## src/rtl/iter_muldiv_unit.sv

```systemverilog
// ---------------------------------------------------------------------------
// iter_muldiv_unit
//
// Iterative radix-2 multiply/divide coprocessor. A single shared shift-add /
// restoring-divide engine runs every operation in a fixed WIDTH+1 cycles.
// Signed operations run on operand magnitudes, and the sign is fixed up in
// the final FIX cycle.
//
// Ports
//   clk          system clock, rising edge
//   reset        asynchronous, active-high reset
//   start        request, accepted only while busy=0
//   op[2:0]      000 MUL, 001 MLA, 010 UDIV, 011 SDIV,
//                100 UMULL, 101 UMLAL, 110 SMULL, 111 SMLAL
//   a            multiplicand / dividend
//   b            multiplier / divisor
//   acc_lo       accumulate low word  (MLA, UMLAL, SMLAL)
//   acc_hi       accumulate high word (UMLAL, SMLAL)
//   busy         operation in flight
//   done         one-cycle pulse, results valid
//   result_lo    product low / quotient
//   result_hi    product high / remainder (zero for MUL/MLA)
//   flag_n       MSB of result (hi for long ops, lo otherwise)
//   flag_z       result zero (full 2*WIDTH for long ops, lo otherwise)
//   div_by_zero  set with done when a divide had b==0
//   dbg_state    current FSM state (0 IDLE, 1 RUN, 2 FIX)
//
// Handshake: a rising edge that sees start=1 while the unit is IDLE captures
// op/a/b/acc_lo/acc_hi. busy is high from the next cycle until the FIX edge.
// done pulses high for exactly one cycle after FIX, with busy low in that
// cycle, so start may be asserted in the done cycle to chain operations.
// start is ignored while busy=1. Inputs are sampled only at capture.
// Every output comes directly from a register.
// ---------------------------------------------------------------------------
module iter_muldiv_unit #(
  parameter int WIDTH = 32,
  parameter int CNT_W = 6
) (
  input  logic             clk,
  input  logic             reset,
  input  logic             start,
  input  logic [2:0]       op,
  input  logic [WIDTH-1:0] a,
  input  logic [WIDTH-1:0] b,
  input  logic [WIDTH-1:0] acc_lo,
  input  logic [WIDTH-1:0] acc_hi,
  output logic             busy,
  output logic             done,
  output logic [WIDTH-1:0] result_lo,
  output logic [WIDTH-1:0] result_hi,
  output logic             flag_n,
  output logic             flag_z,
  output logic             div_by_zero,
  output logic [1:0]       dbg_state
);

  localparam logic [CNT_W-1:0] LAST_ITER = CNT_W'(WIDTH - 1);

  typedef enum logic [1:0] {
    ST_IDLE = 2'd0,
    ST_RUN  = 2'd1,
    ST_FIX  = 2'd2
  } state_t;

  state_t r_state;
  state_t w_next_state;

  // Captured operation.
  logic [2:0]       r_op;
  logic [WIDTH-1:0] r_a;        // raw dividend, returned on divide-by-zero
  logic [WIDTH-1:0] r_ma;       // |a| (or a for unsigned ops)
  logic [WIDTH-1:0] r_mb;       // |b| (or b for unsigned ops)
  logic             r_neg_q;    // product / quotient must be negated
  logic             r_neg_r;    // remainder must be negated (dividend sign)
  logic [WIDTH-1:0] r_acc_lo;
  logic [WIDTH-1:0] r_acc_hi;
  logic [CNT_W-1:0] r_cnt;

  // Working registers.
  // Multiply: {r_hi, r_lo} is the 2*WIDTH partial product; r_lo starts as
  //           the multiplier and is consumed LSB-first as product bits
  //           shift in from the top.
  // Divide:   r_hi is the partial remainder, r_lo starts as the dividend and
  //           fills with quotient bits from the bottom.
  logic [WIDTH-1:0] r_hi;
  logic [WIDTH-1:0] r_lo;

  // Output registers.
  logic             r_busy;
  logic             r_done;
  logic [WIDTH-1:0] r_res_lo;
  logic [WIDTH-1:0] r_res_hi;
  logic             r_flag_n;
  logic             r_flag_z;
  logic             r_dbz;

  // -------------------------------------------------------------------------
  // Capture-side decode (operates on the live inputs)
  // -------------------------------------------------------------------------
  logic             w_in_is_div;
  logic             w_in_signed;
  logic             w_a_neg;
  logic             w_b_neg;
  logic [WIDTH-1:0] w_a_mag;
  logic [WIDTH-1:0] w_b_mag;

  assign w_in_is_div = (op[2:1] == 2'b01);
  // SDIV (011), SMULL (110) and SMLAL (111) treat operands as signed.
  assign w_in_signed = (op == 3'b011) || (op[2:1] == 2'b11);
  assign w_a_neg     = w_in_signed & a[WIDTH-1];
  assign w_b_neg     = w_in_signed & b[WIDTH-1];
  // The most-negative value maps onto itself, which as an unsigned
  // magnitude is exactly 2^(WIDTH-1), so no special case is needed here.
  assign w_a_mag     = w_a_neg ? -a : a;
  assign w_b_mag     = w_b_neg ? -b : b;

  // -------------------------------------------------------------------------
  // Iteration datapath
  // -------------------------------------------------------------------------
  logic             w_run_is_div;
  logic [WIDTH:0]   w_mul_sum;
  logic [WIDTH:0]   w_div_shift;
  logic             w_div_ge;
  logic [WIDTH-1:0] w_div_diff;

  assign w_run_is_div = (r_op[2:1] == 2'b01);

  // Shift-add: add the multiplicand when the current multiplier bit is set,
  // then shift the carry/sum right by one into the 2*WIDTH product.
  assign w_mul_sum = {1'b0, r_hi} + (r_lo[0] ? {1'b0, r_ma} : '0);

  // Restoring divide: shift the next dividend bit into the remainder and
  // subtract the divisor only if it fits. When it fits, the difference is
  // below the divisor, so the low WIDTH bits are the whole result.
  assign w_div_shift = {r_hi, r_lo[WIDTH-1]};
  assign w_div_ge    = (w_div_shift >= {1'b0, r_mb});
  assign w_div_diff  = w_div_shift[WIDTH-1:0] - r_mb;

  // -------------------------------------------------------------------------
  // FIX-cycle result formation
  // -------------------------------------------------------------------------
  logic [2*WIDTH-1:0] w_prod;
  logic [2*WIDTH-1:0] w_prod_sgn;
  logic [2*WIDTH-1:0] w_prod_acc;
  logic [WIDTH-1:0]   w_quo;
  logic [WIDTH-1:0]   w_rem;
  logic               w_is_sdiv;
  logic [WIDTH-1:0]   w_res_lo;
  logic [WIDTH-1:0]   w_res_hi;
  logic               w_res_dbz;
  logic               w_res_n;
  logic               w_res_z;

  assign w_is_sdiv  = (r_op == 3'b011);
  assign w_prod     = {r_hi, r_lo};
  // Only SMULL/SMLAL carry a sign; MUL/MLA keep just the low word, which is
  // identical for signed and unsigned operands.
  assign w_prod_sgn = (r_op[2] & r_op[1] & r_neg_q) ? -w_prod : w_prod;
  // op[0] selects the accumulating form of every multiply. Accumulation is
  // modulo 2^(2*WIDTH); MLA only keeps the low word, so acc_hi never
  // reaches its result.
  assign w_prod_acc = w_prod_sgn + (r_op[0] ? {r_acc_hi, r_acc_lo} : '0);
  // Quotient truncates toward zero; the remainder follows the dividend.
  // For most-negative / -1 the magnitude quotient is 2^(WIDTH-1) with no
  // negation, which is already the wrapped result a with remainder 0.
  assign w_quo      = (w_is_sdiv & r_neg_q) ? -r_lo : r_lo;
  assign w_rem      = (w_is_sdiv & r_neg_r) ? -r_hi : r_hi;

  always_comb begin
    w_res_lo  = '0;
    w_res_hi  = '0;
    w_res_dbz = 1'b0;
    w_res_n   = 1'b0;
    w_res_z   = 1'b0;

    if (w_run_is_div) begin
      if (r_mb == '0) begin
        w_res_lo  = '0;
        w_res_hi  = r_a;
        w_res_dbz = 1'b1;
      end else begin
        w_res_lo  = w_quo;
        w_res_hi  = w_rem;
      end
    end else if (r_op[2]) begin
      w_res_lo = w_prod_acc[WIDTH-1:0];
      w_res_hi = w_prod_acc[2*WIDTH-1:WIDTH];
    end else begin
      w_res_lo = w_prod_acc[WIDTH-1:0];
      w_res_hi = '0;
    end

    if (r_op[2]) begin
      w_res_n = w_res_hi[WIDTH-1];
      w_res_z = ({w_res_hi, w_res_lo} == '0);
    end else begin
      w_res_n = w_res_lo[WIDTH-1];
      w_res_z = (w_res_lo == '0);
    end
  end

  // -------------------------------------------------------------------------
  // FSM
  // -------------------------------------------------------------------------
  always_ff @(posedge clk or posedge reset) begin
    if (reset) begin
      r_state <= ST_IDLE;
    end else begin
      r_state <= w_next_state;
    end
  end

  always_comb begin
    w_next_state = r_state;
    case (r_state)
      ST_IDLE: if (start) w_next_state = ST_RUN;
      ST_RUN:  if (r_cnt == LAST_ITER) w_next_state = ST_FIX;
      ST_FIX:  w_next_state = ST_IDLE;
      default: w_next_state = ST_IDLE;
    endcase
  end

  // -------------------------------------------------------------------------
  // Datapath and output registers
  // -------------------------------------------------------------------------
  always_ff @(posedge clk or posedge reset) begin
    if (reset) begin
      r_op     <= '0;
      r_a      <= '0;
      r_ma     <= '0;
      r_mb     <= '0;
      r_neg_q  <= 1'b0;
      r_neg_r  <= 1'b0;
      r_acc_lo <= '0;
      r_acc_hi <= '0;
      r_cnt    <= '0;
      r_hi     <= '0;
      r_lo     <= '0;
      r_busy   <= 1'b0;
      r_done   <= 1'b0;
      r_res_lo <= '0;
      r_res_hi <= '0;
      r_flag_n <= 1'b0;
      r_flag_z <= 1'b0;
      r_dbz    <= 1'b0;
    end else begin
      r_done <= 1'b0;
      case (r_state)
        ST_IDLE: begin
          if (start) begin
            r_op     <= op;
            r_a      <= a;
            r_ma     <= w_a_mag;
            r_mb     <= w_b_mag;
            r_neg_q  <= w_a_neg ^ w_b_neg;
            r_neg_r  <= w_a_neg;
            r_acc_lo <= acc_lo;
            r_acc_hi <= acc_hi;
            r_cnt    <= '0;
            r_hi     <= '0;
            r_lo     <= w_in_is_div ? w_a_mag : w_b_mag;
            r_busy   <= 1'b1;
            r_dbz    <= 1'b0;
          end
        end

        ST_RUN: begin
          r_cnt <= r_cnt + CNT_W'(1);
          if (w_run_is_div) begin
            r_hi <= w_div_ge ? w_div_diff : w_div_shift[WIDTH-1:0];
            r_lo <= {r_lo[WIDTH-2:0], w_div_ge};
          end else begin
            r_hi <= w_mul_sum[WIDTH:1];
            r_lo <= {w_mul_sum[0], r_lo[WIDTH-1:1]};
          end
        end

        ST_FIX: begin
          r_res_lo <= w_res_lo;
          r_res_hi <= w_res_hi;
          r_flag_n <= w_res_n;
          r_flag_z <= w_res_z;
          r_dbz    <= w_res_dbz;
          r_busy   <= 1'b0;
          r_done   <= 1'b1;
        end

        default: begin
          r_busy <= 1'b0;
        end
      endcase
    end
  end

  assign busy        = r_busy;
  assign done        = r_done;
  assign result_lo   = r_res_lo;
  assign result_hi   = r_res_hi;
  assign flag_n      = r_flag_n;
  assign flag_z      = r_flag_z;
  assign div_by_zero = r_dbz;
  assign dbg_state   = r_state;

endmodule

```

## config.mk

```make
export PLATFORM = ihp-sg13g2
export DESIGN_NAME = iter_muldiv_unit
export DESIGN_NICKNAME = d
export VERILOG_FILES = /design/src/rtl/iter_muldiv_unit.sv
export SDC_FILE = /design/constraint.sdc
export NUM_CORES = 1
export LEC_CHECK = 0
export BUFFER_PORTS_ARGS = -buffer_cell sg13g2_buf_2
export CAP_MARGIN = 15
export CORE_MARGIN = 17
export CORE_UTILIZATION = 64
export CTS_BUF_LIST = sg13g2_buf_8
export DETAILED_ROUTE_END_ITERATION = 10
export GPL_ROUTABILITY_DRIVEN = 0
export HOLD_SLACK_MARGIN = 0.08
export PLACE_DENSITY = 0.84
export SETUP_SLACK_MARGIN = 0.02
export SYNTH_ARGS = -nofsm -noshare
export SYNTH_HDL_FRONTEND = slang
export SYNTH_SLANG_ARGS = --single-unit
```

## constraint.sdc

```tcl
create_clock -name clk -period 8.7 [get_ports clk]
set_clock_uncertainty 0.2 [all_clocks]
set_input_delay 1.305 -clock clk [delete_from_list [all_inputs] [get_ports clk]]
set_output_delay 1.305 -clock clk [all_outputs]
set_load 0.005 [all_outputs]
```

==> key figures <==
Detailed routing
  • Wl on Metal2: 52820 um
  • Vias: 29.36k
  • DRC viols: 0
  • Metal4 wire len: 10060 um
  • Vias/cell: 6.985
  • Routed length per instance: 29.85 um
  • Initial DRC count: 2663
  • DR WL Metal3: 62390 um
  • Post-route ant nets: 0
  • DRT Wirelength: 125500 um
  • Drt first pass iters: 5

Power
  • PwrDens: 166.6 nW/um^2
  • Peak VDD IR: 4.871 mV
  • Cell leakage power: 1976 nW

Global routing
  • Metal3 usage: 0.2757
  • Total grt overflow: 0
  • Global Route Metal4 Usage: 0.009135
  • Busiest grt layer: Metal2
  • Metal2 Use GR: 0.3390
  • Initial antenna violation count: 0
  • Number of global-route vias before repair: 27.66k
  • Aggregate global-route resource usage: 0.1545
  • First-pass GRT wire length: 188900 um
  • Largest net degree at the start of global routing: 9

Run
  • Max cap viols: 0

Final layout
  • Final Core Density: 0.6579
  • # nets final: 4335
  • Antenna cell count: 0
  • Area delta synth->final: 1.736%
  • Fraction of layout cells with a size suffix above 1: 0.07162

Timing
  • Fin Setup TNS: 0 ns
  • Final Slew Violations: 0
  • Fin crit period: 5.402 ns
  • F_max: 0.1851 GHz
  • Actual slew at the worst max-slew pin: 0.8766 ns
  • Max_slew headroom: 0.6504
  • RSZ-0062 raised after global routing: no
  • Crit share post-route: 0.6210
  • Final hold vios: 0
  • Final setup viols: 0
  • Max-fanout violation count: 0

Outcome
  • Status: complete, no violations

Clock network
  • Post-CTS setup buffers: 0
  • Clock Latency Late Sink: 0.31 ns
  • Number of clock sinks: 305
  • CTS Hold Bufs: 0
  • Cts bufs inserted: 48
  • H-tree level count: 3
  • CTS root buffer: buf_8
  • CTS clk-pin slew, worst paths: 0.04 ns
  • TritonCTS clock tree: done
  • Worst-case clock buffer depth: 3
  • Cts repair resizes: 0

Die
  • Horiz. Die Dim: 320.0 um
  • Die footprint: 102400 um^2
  • Rows: 75
  • I/O pin count: 205
  • Initial Util: 0.6467
  • Die H: 320.0 um
  • Core Area: 80970 um^2
  • Tapcells: 0

Yosys
  • Mapped Cells: 4120
  • Register area share after synthesis: 0.2854
  • Yosys warns: 1
  • Synth cell types: 38
  • Yosys reg bits: 305
  • Dominant synthesized flop cell: dfrbpq_1
  • Syn Nets: 4254
  • Post-Syn Area: 52360 um^2
  • Mean post-synth cell area: 12.71 um^2

Placed design
  • Hpwl dp: 104000 um
  • Port bufs: 204

Setup path
  • CP required: 8.68 ns
  • Critical path class: reg2reg
  • CP peak stage delay: 0.40 ns
  • Critical Path End Type: flip-flop
  • Worst-path cell with the longest stage delay: o21ai_1
  • Maximum fanout along the worst path: 8
  • Crit path top cell by count: buf_1
  • Worst Setup Start Kind: flip-flop
  • Worst Path Arrival: 5.38 ns

Hold path
  • Worst hold path class: reg2reg
## sequential cells by signal (all words and copies together) (netlist names)
name,cells
r_ma,31
dbg_state,2
div_by_zero,1
busy,1
r_lo,32
r_hi,32
r_neg_q,1
r_cnt,6
r_acc_lo,32
r_acc_hi,32
r_neg_r,1
r_a,32
flag_n,1
r_op,3
done,1
result_lo,32
flag_z,1
r_mb,32
result_hi,32
## final timing paths
| path | from | to | slack [ns] | depth (start not counted) |
|---|---|---|---|---|
| worst max-delay path | r_op[2]$_DFFE_PP0P_ | flag_z$_DFFE_PP0P_ | 3.30 | 29 |
| worst min-delay path | result_lo[19]$_DFFE_PP0P_ | result_lo[19]$_DFFE_PP0P_ | 0.08 | 2 |
| worst max register to register | r_op[2]$_DFFE_PP0P_ | flag_z$_DFFE_PP0P_ | 3.30 | 29 |
| worst min register to register | result_lo[19]$_DFFE_PP0P_ | result_lo[19]$_DFFE_PP0P_ | 0.08 | 2 |
| max in group asynchronous | reset | r_a[27]$_DFFE_PP0P_ | 5.08 | 10 |
| min in group asynchronous | reset | r_lo[8]$_DFFE_PP0P_ | 1.24 | 2 |
## metal layers
| metal | up-vias | share of wire |
|---|---|---|
| Metal5 | - | 0.0016 |
| Metal4 | 31 | 0.080 |
| Metal3 | 1506 | 0.50 |
| Metal2 | 13556 | 0.42 |
| Metal1 | 14263 | - |
## cell usage after synthesis, types with 21 or more instances
cell type  number  area (um^2)
dfrbpq_1      305        14940
xnor2_1       300         4355
or3_1          23        292.1
a221oi_1       75         1089
buf_8          21        495.3
o21ai_1       515         4672
inv_1         138        751.2
or2_1          37        335.7
nor2_1        296         2148
buf_2          79        716.7
nand3_1       104        943.5
nor4_1         55        598.8
nor3_1         98        889.1
a22oi_1       111         1204
a21o_1         63        800.2
buf_4          51        740.3
nand3b_1       22        279.4
and3_1         33        419.1
nand2_1       571         4144
and4_1         23        333.8
nand4_1        37        402.8
xor2_1        105         1524
nand2b_1       77        698.5
and2_1         63        571.5
buf_1         393         2852
a21oi_1       300         2722
nor2b_1        54        489.9
mux2_1        111         2014
## where the power goes
part           switching, mW  total, mW  internal (mW)
clock network          0.363      0.797          0.432
logic                   3.04       4.94           1.91
registers              0.466       3.13           2.66
total                   3.87       8.87           5.00
## cell usage in the layout (no fill, tap or decap), types with 9 or more instances in the layout
master and count:
nand4_1 37, or2_1 37, or3_1 23, buf_8 51
and2_1 63, mux2_1 111, and3_1 33, nor4_2 13
nand2_1 571, nor4_1 55, nor2b_1 54, nand3b_1 22
a22oi_1 111, nand2b_1 77, xnor2_1 300, a221oi_1 75
nand3_1 104, dfrbpq_1 305, a21oi_1 300, or4_1 13
buf_2 204, nor2_2 9, xor2_1 105, a21o_1 63
nor3_1 98, and4_1 23, buf_1 372, inv_1 139
o21ai_1 515, nor2_1 296
## final cells by class
type | count | area [um^2]
multi-input combinational | 3129 | 31790
fill | 4290 | 27700
sequential | 305 | 14940
timing repair buffer | 576 | 4551
clock buffer | 51 | 1203
inverter | 141 | 772.9
clock inverter | 1 | 5.443
## worst max-delay path: cells and delay by family, from the launching register on
family | cells | cell delay [ns]
xor+xnor | 1 | 0.12
compound gates | 10 | 1.78
simple gates | 11 | 1.58
buf+inv | 7 | 1.36
flops | 1 | 0.26
## metrics by stage
step	instance area (um^2)	total power, mW	instances	setup WS (ns)	hold WS [ns]
floorplan	52360	6.975	4120	1.844	0.05408
global placement	52060	7.783	4151	3.578	0.06097
detailed placement	52060	7.895	4151	3.437	0.07028
CTS	53270	8.699	4203	3.418	0.08126
global route	53270	9.385	4203	2.936	0.1011
finish	53270	8.872	4203	3.298	0.08163
## cells by family (layout without fill, tap and decap cells)
logic type / Yosys count / after routing / share of synthesized area
multiplexers: 111 / 111 / 0.03847
AND/OR/NAND/NOR: 1541 / 1541 / 0.2539
AO/OA/AOI/OAI: 1072 / 1072 / 0.2025
XOR/XNOR: 405 / 405 / 0.1123
buffers and inverters: 686 / 769 / 0.1074
flip-flops: 305 / 305 / 0.2854
Note: power is estimated with default switching activity, not from simulation.
